`src/rtl/store_monitor_if.sv`:
```
`default_nettype none
// ============================================================================
// Module   : store_monitor_if
// Brief    : Core store bus plus verdict/status and store-log read side.
// Revision : 1.0
// ============================================================================
interface store_monitor_if;
  logic        MemWrite;
  logic [31:0] DataAdr;
  logic [31:0] WriteData;
  logic        done;
  logic        pass;
  logic [1:0]  fail_code;
  logic [31:0] cycle_count;
  logic [15:0] store_count;
  logic        log_pop;
  logic        log_valid;
  logic [31:0] log_addr;
  logic [31:0] log_data;
  logic        log_overflow;

  modport master (
    output MemWrite, DataAdr, WriteData, log_pop,
    input  done, pass, fail_code, cycle_count, store_count,
    input  log_valid, log_addr, log_data, log_overflow
  );

  modport slave (
    input  MemWrite, DataAdr, WriteData, log_pop,
    output done, pass, fail_code, cycle_count, store_count,
    output log_valid, log_addr, log_data, log_overflow
  );
endinterface
`default_nettype wire

```
`src/rtl/store_monitor.sv`:
```
`default_nettype none
// ============================================================================
// Module   : store_monitor
// Brief    : Watches core stores and declares pass/fail/timeout; optional
//            FIFO log of accepted stores enabled by STORE_MONITOR_LOG_EN.
// Revision : 1.0
// ============================================================================
module store_monitor #(
  parameter logic [31:0] PASS_ADDR    = 32'd100,
  parameter logic [31:0] PASS_DATA    = 32'd25,
  parameter logic [31:0] SCRATCH_ADDR = 32'd96,
  parameter int          TIMEOUT      = 2000,
  parameter int          LOG_DEPTH    = 8
) (
  input  logic            clk,
  input  logic            reset,
  store_monitor_if.slave  bus
);

  localparam logic [1:0] c_st_run   = 2'd0;
  localparam logic [1:0] c_st_pass  = 2'd1;
  localparam logic [1:0] c_st_fail  = 2'd2;

  localparam logic [1:0] c_fc_none    = 2'd0;
  localparam logic [1:0] c_fc_addr    = 2'd1;
  localparam logic [1:0] c_fc_data    = 2'd2;
  localparam logic [1:0] c_fc_timeout = 2'd3;

  localparam logic [31:0] c_timeout_last = 32'(TIMEOUT - 1);

  logic [1:0]  r_state;
  logic [1:0]  w_state_nxt;
  logic [1:0]  r_fail_code;
  logic [1:0]  w_fail_code_nxt;
  logic        r_done;
  logic        r_pass;
  logic [31:0] r_cycle_count;
  logic [15:0] r_store_count;
  logic        w_run;
  logic        w_store;

  assign w_run   = (r_state == c_st_run);
  assign w_store = w_run & bus.MemWrite;

  // A terminating store outranks the timeout on the same cycle.
  always_comb begin
    w_state_nxt     = r_state;
    w_fail_code_nxt = r_fail_code;
    if (w_run) begin
      if (w_store && (bus.DataAdr == PASS_ADDR)) begin
        if (bus.WriteData == PASS_DATA) begin
          w_state_nxt = c_st_pass;
        end else begin
          w_state_nxt     = c_st_fail;
          w_fail_code_nxt = c_fc_data;
        end
      end else if (w_store && (bus.DataAdr != SCRATCH_ADDR)) begin
        w_state_nxt     = c_st_fail;
        w_fail_code_nxt = c_fc_addr;
      end else if (r_cycle_count == c_timeout_last) begin
        w_state_nxt     = c_st_fail;
        w_fail_code_nxt = c_fc_timeout;
      end
    end
  end

  always_ff @(posedge clk or negedge reset) begin
    if (!reset) begin
      r_state       <= c_st_run;
      r_fail_code   <= c_fc_none;
      r_done        <= 1'b0;
      r_pass        <= 1'b0;
      r_cycle_count <= '0;
      r_store_count <= '0;
    end else begin
      r_state     <= w_state_nxt;
      r_fail_code <= w_fail_code_nxt;
      r_done      <= (w_state_nxt != c_st_run);
      r_pass      <= (w_state_nxt == c_st_pass);
      if (w_run) begin
        r_cycle_count <= r_cycle_count + 32'd1;
      end
      if (w_store && (r_store_count != 16'hFFFF)) begin
        r_store_count <= r_store_count + 16'd1;
      end
    end
  end

  assign bus.done        = r_done;
  assign bus.pass        = r_pass;
  assign bus.fail_code   = r_fail_code;
  assign bus.cycle_count = r_cycle_count;
  assign bus.store_count = r_store_count;

`ifdef STORE_MONITOR_LOG_EN
  localparam int c_aw = (LOG_DEPTH > 1) ? $clog2(LOG_DEPTH) : 1;
  localparam logic [c_aw:0] c_depth = (c_aw + 1)'(LOG_DEPTH);

  logic [31:0]   r_mem_addr [LOG_DEPTH];
  logic [31:0]   r_mem_data [LOG_DEPTH];
  logic [c_aw-1:0] r_wr_ptr;
  logic [c_aw-1:0] r_rd_ptr;
  logic [c_aw:0] r_log_count;
  logic          r_log_overflow;
  logic          w_log_empty;
  logic          w_log_full;
  logic          w_pop;
  logic          w_push;
  logic          w_drop;

  assign w_log_empty = (r_log_count == '0);
  assign w_log_full  = (r_log_count == c_depth);
  assign w_pop       = bus.log_pop & ~w_log_empty;
  // When full, a concurrent pop frees the slot the push lands in.
  assign w_push      = w_store & (~w_log_full | w_pop);
  assign w_drop      = w_store & w_log_full & ~w_pop;

  always_ff @(posedge clk) begin
    if (w_push) begin
      r_mem_addr[r_wr_ptr] <= bus.DataAdr;
      r_mem_data[r_wr_ptr] <= bus.WriteData;
    end
  end

  // Pointers are c_aw bits wide, so they wrap modulo the power-of-two depth.
  always_ff @(posedge clk or negedge reset) begin
    if (!reset) begin
      r_wr_ptr       <= '0;
      r_rd_ptr       <= '0;
      r_log_count    <= '0;
      r_log_overflow <= 1'b0;
    end else begin
      if (w_push) begin
        r_wr_ptr <= r_wr_ptr + 1'b1;
      end
      if (w_pop) begin
        r_rd_ptr <= r_rd_ptr + 1'b1;
      end
      case ({w_push, w_pop})
        2'b10:   r_log_count <= r_log_count + 1'b1;
        2'b01:   r_log_count <= r_log_count - 1'b1;
        default: r_log_count <= r_log_count;
      endcase
      if (w_drop) begin
        r_log_overflow <= 1'b1;
      end
    end
  end

  assign bus.log_valid    = ~w_log_empty;
  assign bus.log_addr     = w_log_empty ? 32'd0 : r_mem_addr[r_rd_ptr];
  assign bus.log_data     = w_log_empty ? 32'd0 : r_mem_data[r_rd_ptr];
  assign bus.log_overflow = r_log_overflow;
`else
  logic w_unused_log_pop;
  assign w_unused_log_pop = bus.log_pop;

  assign bus.log_valid    = 1'b0;
  assign bus.log_addr     = 32'd0;
  assign bus.log_data     = 32'd0;
  assign bus.log_overflow = 1'b0;
`endif

endmodule
`default_nettype wire

```
`src/flat_wrapper.sv`:
```
// flat-port wrapper written by rule: the top's interface ports become plain ports
module store_monitor_flat 
#(
  parameter logic [31:0] PASS_ADDR    = 32'd100,
  parameter logic [31:0] PASS_DATA    = 32'd25,
  parameter logic [31:0] SCRATCH_ADDR = 32'd96,
  parameter int          TIMEOUT      = 2000,
  parameter int          LOG_DEPTH    = 8
)
  (clk, reset, bus_MemWrite, bus_DataAdr, bus_WriteData, bus_log_pop, bus_done, bus_pass, bus_fail_code, bus_cycle_count, bus_store_count, bus_log_valid, bus_log_addr, bus_log_data, bus_log_overflow);
  store_monitor_if bus_i ();
  input  logic clk;
  input  logic reset;
  input wire logic [$bits(bus_i.MemWrite)-1:0] bus_MemWrite;
  input wire logic [$bits(bus_i.DataAdr)-1:0] bus_DataAdr;
  input wire logic [$bits(bus_i.WriteData)-1:0] bus_WriteData;
  input wire logic [$bits(bus_i.log_pop)-1:0] bus_log_pop;
  output wire logic [$bits(bus_i.done)-1:0] bus_done;
  output wire logic [$bits(bus_i.pass)-1:0] bus_pass;
  output wire logic [$bits(bus_i.fail_code)-1:0] bus_fail_code;
  output wire logic [$bits(bus_i.cycle_count)-1:0] bus_cycle_count;
  output wire logic [$bits(bus_i.store_count)-1:0] bus_store_count;
  output wire logic [$bits(bus_i.log_valid)-1:0] bus_log_valid;
  output wire logic [$bits(bus_i.log_addr)-1:0] bus_log_addr;
  output wire logic [$bits(bus_i.log_data)-1:0] bus_log_data;
  output wire logic [$bits(bus_i.log_overflow)-1:0] bus_log_overflow;
  assign bus_i.MemWrite = bus_MemWrite;
  assign bus_i.DataAdr = bus_DataAdr;
  assign bus_i.WriteData = bus_WriteData;
  assign bus_i.log_pop = bus_log_pop;
  assign bus_done = bus_i.done;
  assign bus_pass = bus_i.pass;
  assign bus_fail_code = bus_i.fail_code;
  assign bus_cycle_count = bus_i.cycle_count;
  assign bus_store_count = bus_i.store_count;
  assign bus_log_valid = bus_i.log_valid;
  assign bus_log_addr = bus_i.log_addr;
  assign bus_log_data = bus_i.log_data;
  assign bus_log_overflow = bus_i.log_overflow;
  store_monitor #(.PASS_ADDR(PASS_ADDR), .PASS_DATA(PASS_DATA), .SCRATCH_ADDR(SCRATCH_ADDR), .TIMEOUT(TIMEOUT), .LOG_DEPTH(LOG_DEPTH)) u_core (.clk(clk), .reset(reset), .bus(bus_i));
endmodule
```
`config.mk`:
```
export PLATFORM = ihp-sg13g2
export DESIGN_NAME = store_monitor_flat
export DESIGN_NICKNAME = d
export VERILOG_FILES = /design/src/rtl/store_monitor_if.sv /design/src/rtl/store_monitor.sv /design/src/flat_wrapper.sv
export SDC_FILE = /design/constraint.sdc
export NUM_CORES = 1
export LEC_CHECK = 0
export BUFFER_PORTS_ARGS = -buffer_cell sg13g2_buf_2
export CAP_MARGIN = 20
export CORE_AREA = 20 20 157 120
export DETAILED_ROUTE_END_ITERATION = 6
export DIE_AREA = 0 0 177 140
export PLACE_DENSITY = 0.68
export SYNTH_ARGS = -nofsm -noshare
export SYNTH_HDL_FRONTEND = slang
export SYNTH_SLANG_ARGS = --single-unit
```
`constraint.sdc`:
```
create_clock -name clk -period 1.9 [get_ports clk]
set_clock_uncertainty 0.1 [all_clocks]
set_input_delay 0.38 -clock clk [delete_from_list [all_inputs] [get_ports clk]]
set_output_delay 0.38 -clock clk [all_outputs]
set_load 0.01 [all_outputs]
```
== Yosys cells after proc, flatten, opt, wreduce, memory -nomap -nowiden ==
Index checks and enable logic that the tools add are counted.

* Reduce and logical (&&, ||, !) cells: 7
* Bitwise gates (word level): 1
* Mux-type cells: 9
* Add/sub/neg operators: 2
* Eq/ne operators: 7

{| class="wikitable"
|+ Operators with widths
! cell !! count
|-
| adder 32 x 1 -> 32 bit, second input constant || 1
|-
| == test 32 x 11 -> 1 bit, second input constant || 1
|-
| == test 32 x 5 -> 1 bit, second input constant || 1
|-
| == test 32 x 7 -> 1 bit, second input constant || 1
|-
| != test 32 x 7 -> 1 bit, second input constant || 1
|-
| 2-to-1 mux 2 bit || 9
|-
| adder 16 x 1 -> 16 bit, second input constant || 1
|-
| != test 16 bit, second input constant || 1
|-
| logical AND 1 bit || 3
|-
| AND reduction 3 bit || 1
|-
| nonzero test 3 bit || 1
|-
| == test 2 x 1 -> 1 bit, second input constant || 1
|-
| zero test 2 bit || 1
|-
| != test 2 bit, second input constant || 1
|-
| nonzero test 2 bit || 1
|-
| AND 1 bit || 1
|}

* Input bits: 68
* Bits in registers: 54
* Output and inout bits: 118

== Depth between registers and ports, before layout ==
Gate-level depths: netlist of the first run.

* Word-level depth: 7
* Depth in mapped cells: 6

== Least setup slack after synthesis of the first run ==
Ideal clock, no wire load.

* Path kind: register to register
* Start: register u_core.r_cycle_count[7] (netlist: u_core.bus.cycle_count[7])
* End: register u_core.r_cycle_count[26] (netlist: u_core.bus.cycle_count[26])
* Cell stages (with the launch flop): 6
* Data arrival time: 1169 ps
* Clock period less this slack: 1393 ps
* Path buffers: 0
* Data required time: 1676 ps
* Path slack: 507 ps
* Cell sequence: dfrbpq_1 and4_2 nand4_1 nor3_2 nand4_1 xnor2_1

* Cells in the longest elaborated chain, start to end: 1

{| class="wikitable"
|+ RTL lines
! item !! RTL line !! source
|-
| start: declaration || store_monitor.sv:37 || <nowiki>logic [31:0] r_cycle_count;</nowiki>
|-
| start signal: assignment || store_monitor.sv:81 || <nowiki>r_cycle_count <= r_cycle_count + 32'd1;</nowiki>
|-
| adder 32 x 1 -> 32 bit || store_monitor.sv:81 ||
|}

No other way between the ends.
A chain may end at the register's enable or synchronous reset.

== Worst setup path after layout of the first run ==
* Start: register u_core.r_state[1]
* End: register u_core.r_cycle_count[26] (netlist: u_core.bus.cycle_count[26])

* Cells in the longest elaborated chain, start to end: 1

{| class="wikitable"
|+ RTL lines
! item !! RTL line !! source
|-
| start: declaration || store_monitor.sv:31 || <nowiki>logic [1:0] r_state;</nowiki>
|-
| start signal: assignment || store_monitor.sv:69 || <nowiki>r_state <= c_st_run;</nowiki>
|-
| start signal: assignment || store_monitor.sv:76 || <nowiki>r_state <= w_state_nxt;</nowiki>
|-
| zero test 2 bit || store_monitor.sv:42 || <nowiki>assign w_run = (r_state == c_st_run);</nowiki>
|}

No other way between the ends.

==> results of run 1 <==
critical path, cell delays in order (launching register included):
cell	delay, ns
dfrbpq_1	0.24
nor2_2	0.20
nand4_1	0.35
nor3_2	0.29
nand4_1	0.18
xnor2_1	0.12
layout make-up:
cell class	instances	area (µm²)
Fill cell	753	6500
Sequential cell	54	2650
Multi-Input combinational cell	181	1980
Timing Repair Buffer	127	1140
Tie cell	66	479
Clock buffer	9	131
Inverter	7	38.1
Clock inverter	2	10.9
stage by stage:
| stage | utilization (%) | hold slack (ns) |
|---|---|---|
| CTS | 49.7 | 0.202 |
| global route | 49.7 | 0.225 |
| floorplan | - | 0.194 |
| detailed placement | 48.6 | 0.187 |
| finish | 49.7 | 0.200 |
| global placement | 48.6 | 0.181 |
registers in the layout, summed over array words and instances, names as in the netlist:
| signal | cells |
|---|---|
| u_core.bus.pass | 1 |
| u_core.bus.done | 1 |
| u_core.bus.store_count | 16 |
| u_core.bus.cycle_count | 32 |
| u_core.r_state | 2 |
| u_core.bus.fail_code | 2 |
logic make-up after synthesis:
| logic type | share of synthesized area (%) |
|---|---|
| and+or+nand+nor | 23.8 |
| buffers and inverters | 10.2 |
| DFF | 51.2 |
| xor gates and xnor gates | 12.6 |
| AOI/OAI and AO/OA | 2.04 |
| other | 0.141 |
power groups by stage:
stage,Sequential (µW),Combinational [µW],Clock [µW]
detailed placement,1540,94.6,0
global placement,1540,92.6,0
global route,1510,116,466
floorplan,1540,57.0,0
finish,1520,103,412
CTS,1520,94.6,429
per-layer routing:
layer   wire length (µm)  up-vias  share of wire (%)  global-route usage [%]
Metal2              6930      988                 56                    16.7
Metal1                 -     1252                  -                       -
Metal4                37        0               0.30                       0
Metal5                 0        -                  0                       0
Metal3              5330       10                 43                    10.8
cell usage after synthesis:
cell	number	area, µm²
tielo	1	7.26
a22oi_1	1	10.8
a21o_1	1	12.7
or3_1	2	25.4
dfrbpq_1	54	2650
buf_1	66	479
nor4_1	22	240
and2_1	8	72.6
nor4_2	1	21.8
and4_1	6	87.1
nand3_1	20	181
nor2_2	2	21.8
nor2b_1	7	63.5
or2_1	1	9.07
nor3_1	5	45.4
nand4_1	14	152
or4_1	1	14.5
buf_2	1	9.07
nor3_2	1	16.3
xor2_1	10	145
a21oi_1	4	36.3
nand2_1	24	174
inv_1	7	38.1
xnor2_1	35	508
and3_1	2	25.4
nor2_1	7	50.8
and4_2	1	16.3
o21ai_1	5	45.4
nand2b_1	1	9.07
worst paths after layout:
kind / startpoint / endpoint / slack, ns / cells past startpoint
min in group asynchronous: reset / u_core.bus.store_count[12]$_DFFE_PN0P_ / 0.28 / 1
max in group asynchronous: reset / u_core.bus.cycle_count[5]$_DFFE_PN0P_ / 0.96 / 3
min: u_core.bus.store_count[12]$_DFFE_PN0P_ / u_core.bus.store_count[12]$_DFFE_PN0P_ / 0.20 / 1
max reg2reg: u_core.r_state[1]$_DFF_PN0_ / u_core.bus.cycle_count[26]$_DFFE_PN0P_ / 0.31 / 5
min reg2reg: u_core.bus.store_count[12]$_DFFE_PN0P_ / u_core.bus.store_count[12]$_DFFE_PN0P_ / 0.20 / 1
max: u_core.r_state[1]$_DFF_PN0_ / u_core.bus.cycle_count[26]$_DFFE_PN0P_ / 0.31 / 5
==> flow_summary.toml, run 1 <==
[run_status]
outcome = "completed"

[run]
drv_cap = 0

[layout]
stdcell_count = 446
drive_gt1_share_pct = 30.0
finalNetCount = 514
mostFrequentLayoutCells = "120 x buf_2, 66 x tielo, 54 x dfrbpq_1, 35 x xnor2_1, 24 x nand2_1"
area_delta_synth_final_pct = 24.5
antennaDiodeCount = 0
final_common_cell = "buf_2"
final_area_mm2 = 0.00643

[yosys]
avgSynthCellArea_um2 = 16.7
yosys_warnings = 1
synth-seq-cells = 54
synthDistinctLibCells = 29
synth-seq-area-share_pct = 51.2
synthesis.area_mm2 = 0.00516
syn_inst = 310

[clocking]
path_clk_slew_ns = 0.05
cts_tree = "done"
numCtsBuffers = 9
ctsResizeCount = 0
insertion_delay_ns = 0.23
htreeDepth = 3
ctsRootBufferMaster = "buf_4"
cts_buffer_depth = 2
cts.sink_count = 54
hold_buffers = 0
cts_setup_buffers = 0

[floorplanning]
die_y_um = 140
fp-row-count = 25
core_area_mm2 = 0.0129
dieArea_mm2 = 0.0248
start_util_pct = 39.9
nWellTaps = 0
pin_count = 186
die_x_um = 177

[sta]
fmax_mhz = 629
setup_ws_ns = 0.309
finalMaxSlewViolations = 0
period_minus_slack_ns = 1.59
slew_headroom_pct = 83.3
worst_pin_slew_ns = 0.418
final_hold_viol_count = 0
drv_fanout = 0
rsz0062_at_grt = "false"
min_period_over_period_pct = 83.7
fin_tns_setup_ns = 0
finalSetupViolCount = 0

[drt]
wl_per_cell_um = 27.6
post_drt_via_cell_ratio = 5.04
first_iter_violations = 103
ant_nets = 0
vias = 2250
drt_wl_total_um = 12300
drc_errors = 0
first_pass_iters = 4

[power]
seqPwrFrac_pct = 74.7
p_clk_share_pct = 20.3
total_power_uw = 2030
ir_worst_vdd_mv = 3.22
pwr_density_cell_mw_per_mm2 = 316
p_sw_share_pct = 14.5
leakagePower_uw = 0.435
power_switching_uw = 295
intPower_uw = 1740
pwr-share-comb_pct = 5.0

[placement]
place_inst = 435
place_area_mm2 = 0.00629
dp_slack_ns = 0.338
gp_congestion = 0.583
portBuffers = 118
dp_hpwl_um = 10600

[setup_path]
cp_max_fo = 8
crit_type = "flip-flop to flip-flop"
worstPathRequired_ns = 1.92
critical_path_arrival_ns = 1.61
cp-start-kind = "flip-flop"
end_kind = "flip-flop"

[global_route]
grt_remaining_overflow = 0
grt_pass1_vias = 2508
grt_max_degree = 9
antenna_found_initial = 0
track_usage_pct = 6.71
grt_pass1_wl_um = 18300

[hold_path]
hp-class = "flip-flop to flip-flop"
Note: power is estimated with default switching activity, not from simulation.
==> inputs of run 2 (changes only) <==
==> constraint.sdc (replaced) <==
create_clock -name clk -period 1.6 [get_ports clk]
set_clock_uncertainty 0.1 [all_clocks]
set_input_delay 0.32 -clock clk [delete_from_list [all_inputs] [get_ports clk]]
set_output_delay 0.32 -clock clk [all_outputs]
set_load 0.01 [all_outputs]
==> run 2 against run 1 <==
  * Non-clock buffer count increased by 7
  * Via count rose by 2.1%
  * Global-route usage grew 0.15 points
  * Worst setup slack worse by 0.17 ns
  * Final cell count up 1.6%
  * Critical path depth up 1
  * Worst hold slack lost 0.00074 ns
  * Sequential share of layout area is 0.35 points lower
  * Power grew 19%
  * Highest routed layer unchanged
  * Clock-buffer cell count unchanged
  * Maximum frequency grew 9.1%
  * Wire length grew 3.0%
==> flow_summary.toml, run 2 (synthesized netlist as in run 1, its figures left out) <==
[global_route]
grt_remaining_overflow = 0
grt_pass1_vias = 2563
track_usage_pct = 6.86
grt_max_degree = 9
grt_pass1_wl_um = 18600
antenna_found_initial = 0

[power]
ir_worst_vdd_mv = 5.60
pwr_density_cell_mw_per_mm2 = 373
p_clk_share_pct = 20.4
pwr-share-comb_pct = 5.2
intPower_uw = 2060
total_power_uw = 2420
leakagePower_uw = 0.432
seqPwrFrac_pct = 74.4
power_switching_uw = 357
p_sw_share_pct = 14.8

[placement]
portBuffers = 118
dp_hpwl_um = 10800
gp_congestion = 0.582
place_inst = 442

[floorplanning]
die_x_um = 177
start_util_pct = 39.9
fp-row-count = 25
die_y_um = 140
pin_count = 186
nWellTaps = 0
dieArea_mm2 = 0.0248
core_area_mm2 = 0.0129

[hold_path]
hp-class = "flip-flop to flip-flop"

[clocking]
cts_setup_buffers = 0
cts_buffer_depth = 2
cts_tree = "done"
hold_buffers = 0
cts.sink_count = 54
htreeDepth = 3
ctsResizeCount = 0
ctsRootBufferMaster = "buf_4"
numCtsBuffers = 9
insertion_delay_ns = 0.23
path_clk_slew_ns = 0.05

[setup_path]
critical_path_arrival_ns = 1.47
cp-start-kind = "flip-flop"
cp_max_fo = 6
crit_type = "flip-flop to flip-flop"
worstPathRequired_ns = 1.62
end_kind = "flip-flop"

[layout]
stdcell_count = 453
final-seq-area_mm2 = 0.00265
finalNetCount = 521
antennaDiodeCount = 0
drive_gt1_share_pct = 30.0
mostFrequentLayoutCells = "122 x buf_2, 66 x tielo, 54 x dfrbpq_1, 35 x xnor2_1, 24 x nand2_1"
largest_register_ffs = 32
fill_cells = 763
area_delta_synth_final_pct = 25.5
multi_input_area_mm2 = 0.00198
final_common_cell = "buf_2"

[drt]
first_pass_iters = 4
drt_wl_total_um = 12700
drc_errors = 0
first_iter_violations = 120
post_drt_via_cell_ratio = 5.07
ant_nets = 0
wl_per_cell_um = 28.0
vias = 2297

[sta]
fin_tns_setup_ns = 0
final_hold_viol_count = 0
slew_headroom_pct = 88.9
min_period_over_period_pct = 91.1
finalSetupViolCount = 0
finalMaxSlewViolations = 0
rsz0062_at_grt = "false"
drv_fanout = 0
period_minus_slack_ns = 1.46
fmax_mhz = 686
worst_pin_slew_ns = 0.279

[run]
drv_cap = 0

[run_status]
outcome = "completed"
==> run 2: cell types whose count changed in the layout (fill, tap and decap cells not counted) <==
cell and change:
buf_2 +2, buf_1 +5
==> run 2: final timing paths <==
path                            slack (ns)                              startpoint  cells past startpoint                                     end
worst max-delay path                  0.14   u_core.bus.cycle_count[7]$_DFFE_PN0P_                      6  u_core.bus.cycle_count[31]$_DFFE_PN0P_
min in group asynchronous             0.24                                   reset                      1  u_core.bus.store_count[14]$_DFFE_PN0P_
worst min register to register        0.20  u_core.bus.cycle_count[10]$_DFFE_PN0P_                      1  u_core.bus.cycle_count[10]$_DFFE_PN0P_
worst min-delay path                  0.20  u_core.bus.cycle_count[10]$_DFFE_PN0P_                      1  u_core.bus.cycle_count[10]$_DFFE_PN0P_
worst max register to register        0.14   u_core.bus.cycle_count[7]$_DFFE_PN0P_                      6  u_core.bus.cycle_count[31]$_DFFE_PN0P_
max in group asynchronous             0.74                                   reset                      3   u_core.bus.store_count[4]$_DFFE_PN0P_
==> run 2: area by class of cell <==
type | instances | area share [%]
sequential | 54 | 40.8
multi-input combinational | 181 | 30.6
timing repair buffer | 134 | 18.4
tie | 66 | 7.39
clock buffer | 9 | 2.02
inverter | 7 | 0.588
clock inverter | 2 | 0.168
==> run 2: power by group through the flow <==
| stage | combinational (µW) | sequential [µW] | clock [µW] |
|---|---|---|---|
| after floorplan | 67.7 | 1830 | 0 |
| after global placement | 112 | 1830 | 0 |
| after detailed placement | 115 | 1830 | 0 |
| after CTS | 116 | 1800 | 519 |
| after global routing | 140 | 1800 | 557 |
| final | 125 | 1800 | 494 |
==> run 2: stage by stage <==
step / cell area (µm²) / utilization [%] / setup WS [ns] / hold WS (ns)
final: 6480 / 50.1 / 0.142 / 0.199
after detailed placement: 6340 / 49.1 / 0.124 / 0.185
after CTS: 6480 / 50.1 / 0.122 / 0.199
after global placement: 6340 / 49.1 / 0.152 / 0.180
after floorplan: 5640 / - / 0.207 / 0.194
after global routing: 6480 / 50.1 / 0.0229 / 0.212
==> run 2: routing by layer <==
metal	up-vias	routed length, µm	global-route usage [%]	part of all wire (%)
Metal4	0	75	0	0.59
Metal2	1019	7050	17.2	56
Metal3	14	5530	10.9	44
Metal1	1264	-	-	-
Metal5	-	0	0	0
==> run 2: critical path, stage by stage, from the launching register on <==
cell	delay, ns
dfrbpq_1	0.25
and4_2	0.23
nand4_1	0.11
buf_1	0.15
nor4_2	0.22
nand3_1	0.17
xnor2_1	0.12
==> inputs of run 3 (changes only) <==
--- a/config.mk
+++ b/config.mk
@@ -11,6 +11,7 @@
 export DETAILED_ROUTE_END_ITERATION = 6
 export DIE_AREA = 0 0 177 140
 export PLACE_DENSITY = 0.68
+export RECOVER_POWER = 100
 export SYNTH_ARGS = -nofsm -noshare
 export SYNTH_HDL_FRONTEND = slang
 export SYNTH_SLANG_ARGS = --single-unit
==> run 3 against run 2 <==
  * Final cell count unchanged
  * Largest cell class unchanged
  * Maximum frequency down 0.88%
  * Worst setup slack got worse by 0.013 ns
  * Sequential share of layout area rose by 0.69 points
  * Cell area is 1.7% lower
  * Register-to-register slack hardly changed
  * Critical path type unchanged
  * Sequential power hardly changed
  * Critical path depth did not move
  * Combinational power hardly changed
  * Clock-buffer cell count unchanged
  * Via count up 0.35%
  * First-iteration DRC count is 6.7% lower
==> flow_summary.toml, run 3 (synthesized netlist as in run 1, its figures left out) <==
[layout]
mostFrequentLayoutCells = "69 x buf_1, 66 x tielo, 65 x buf_2, 54 x dfrbpq_1, 35 x xnor2_1"
fill_cells = 782
multi_input_area_mm2 = 0.00198
final_common_cell = "buf_1"
largest_register_ffs = 32
area_delta_synth_final_pct = 23.5
finalNetCount = 521
drive_gt1_share_pct = 17.2
antennaDiodeCount = 0
final-seq-area_mm2 = 0.00265

[clocking]
numCtsBuffers = 9
ctsRootBufferMaster = "buf_4"
htreeDepth = 3
cts.sink_count = 54
path_clk_slew_ns = 0.05
cts_buffer_depth = 2
cts_setup_buffers = 0
insertion_delay_ns = 0.23
cts_tree = "done"

[drt]
first_iter_violations = 112
drc_errors = 0
vias = 2305
drt_wl_total_um = 12600
post_drt_via_cell_ratio = 5.09
first_pass_iters = 4
ant_nets = 0
wl_per_cell_um = 27.8

[power]
seqPwrFrac_pct = 74.5
power_switching_uw = 356
p_clk_share_pct = 20.4
total_power_uw = 2420
intPower_uw = 2060
pwr-share-comb_pct = 5.1
leakagePower_uw = 0.431
p_sw_share_pct = 14.7
pwr_density_cell_mw_per_mm2 = 379
ir_worst_vdd_mv = 4.54

[sta]
worst_pin_slew_ns = 0.279
final_hold_viol_count = 0
setup_ws_ns = 0.129
drv_fanout = 0
rsz0062_at_grt = "false"
fin_tns_setup_ns = 0
finalSetupViolCount = 0
slew_headroom_pct = 88.9
min_period_over_period_pct = 92.0
finalMaxSlewViolations = 0
period_minus_slack_ns = 1.47
fmax_mhz = 680

[floorplanning]
die_x_um = 177
core_area_mm2 = 0.0129
dieArea_mm2 = 0.0248
fp-row-count = 25
start_util_pct = 39.9
die_y_um = 140
nWellTaps = 0
pin_count = 186

[placement]
dp_slack_ns = 0.124
dp_hpwl_um = 10800
portBuffers = 118
gp_congestion = 0.582

[setup_path]
cp_max_fo = 6
crit_type = "flip-flop to flip-flop"
critical_path_arrival_ns = 1.48
worstPathRequired_ns = 1.60
cp-start-kind = "flip-flop"
end_kind = "flip-flop"

[global_route]
grt_pass1_wl_um = 18600
grt_max_degree = 9
grt_pass1_vias = 2563
antenna_found_initial = 0
track_usage_pct = 6.86
grt_remaining_overflow = 0

[hold_path]
hp-class = "flip-flop to flip-flop"

[run_status]
outcome = "completed"

[run]
drv_cap = 0
==> run 3: layout make-up <==
cell class,instances,share of cell area (%)
Clock buffer,9,2.05
Clock inverter,2,0.171
Inverter,7,0.598
Multi-Input combinational cell,181,31.1
Sequential cell,54,41.5
Tie cell,66,7.51
Timing Repair Buffer,134,17.1
==> run 3: metrics by stage <==
step                      area, µm²  cells  hold slack, ns  util, %
after floorplan                5640    375           0.194        -
after global placement         6340    442           0.180     49.1
after detailed placement       6340    442           0.185     49.1
after CTS                      6480    453           0.199     50.1
after global routing           6380    453           0.211     49.3
final                          6380    453           0.197     49.3
==> run 3: worst paths after layout <==
path	startpoint	to	slack, ns	depth (start not counted)
max in group asynchronous	reset	u_core.bus.cycle_count[19]$_DFFE_PN0P_	0.58	3
min	u_core.bus.cycle_count[10]$_DFFE_PN0P_	u_core.bus.cycle_count[10]$_DFFE_PN0P_	0.20	1
max	u_core.bus.cycle_count[7]$_DFFE_PN0P_	u_core.bus.cycle_count[22]$_DFFE_PN0P_	0.13	6
max reg2reg	u_core.bus.cycle_count[7]$_DFFE_PN0P_	u_core.bus.cycle_count[22]$_DFFE_PN0P_	0.13	6
min reg2reg	u_core.bus.cycle_count[10]$_DFFE_PN0P_	u_core.bus.cycle_count[10]$_DFFE_PN0P_	0.20	1
min in group asynchronous	reset	u_core.bus.store_count[14]$_DFFE_PN0P_	0.32	1
==> run 3: power groups by stage <==
stage / clock network, µW / logic [µW] / registers, µW
after detailed placement: 0 / 115 / 1830
after global placement: 0 / 112 / 1830
after global routing: 557 / 139 / 1800
final: 493 / 124 / 1800
after CTS: 519 / 116 / 1800
after floorplan: 0 / 67.7 / 1830
==> run 3: timing repair <==
item	4_1_cts	5_1_grt
setup endpoints to repair	0	1
resized for setup	0	0
hold buffers	0	0
hold endpoints to repair	0	0
==> run 3: worst max-delay path: stages, from the launching register on <==
cell and delay, ns:
dfrbpq_1 0.25, and4_2 0.23, nand4_1 0.11, buf_1 0.14
nor2_1 0.19, and4_1 0.22, xor2_1 0.11
==> run 3: layer usage <==
layer	vias to the layer above	wire (µm)	global-route usage, %
Metal1	1264	-	-
Metal2	1029	7010	17.2
Metal3	12	5510	10.9
Metal4	0	87	0
Metal5	-	0	0
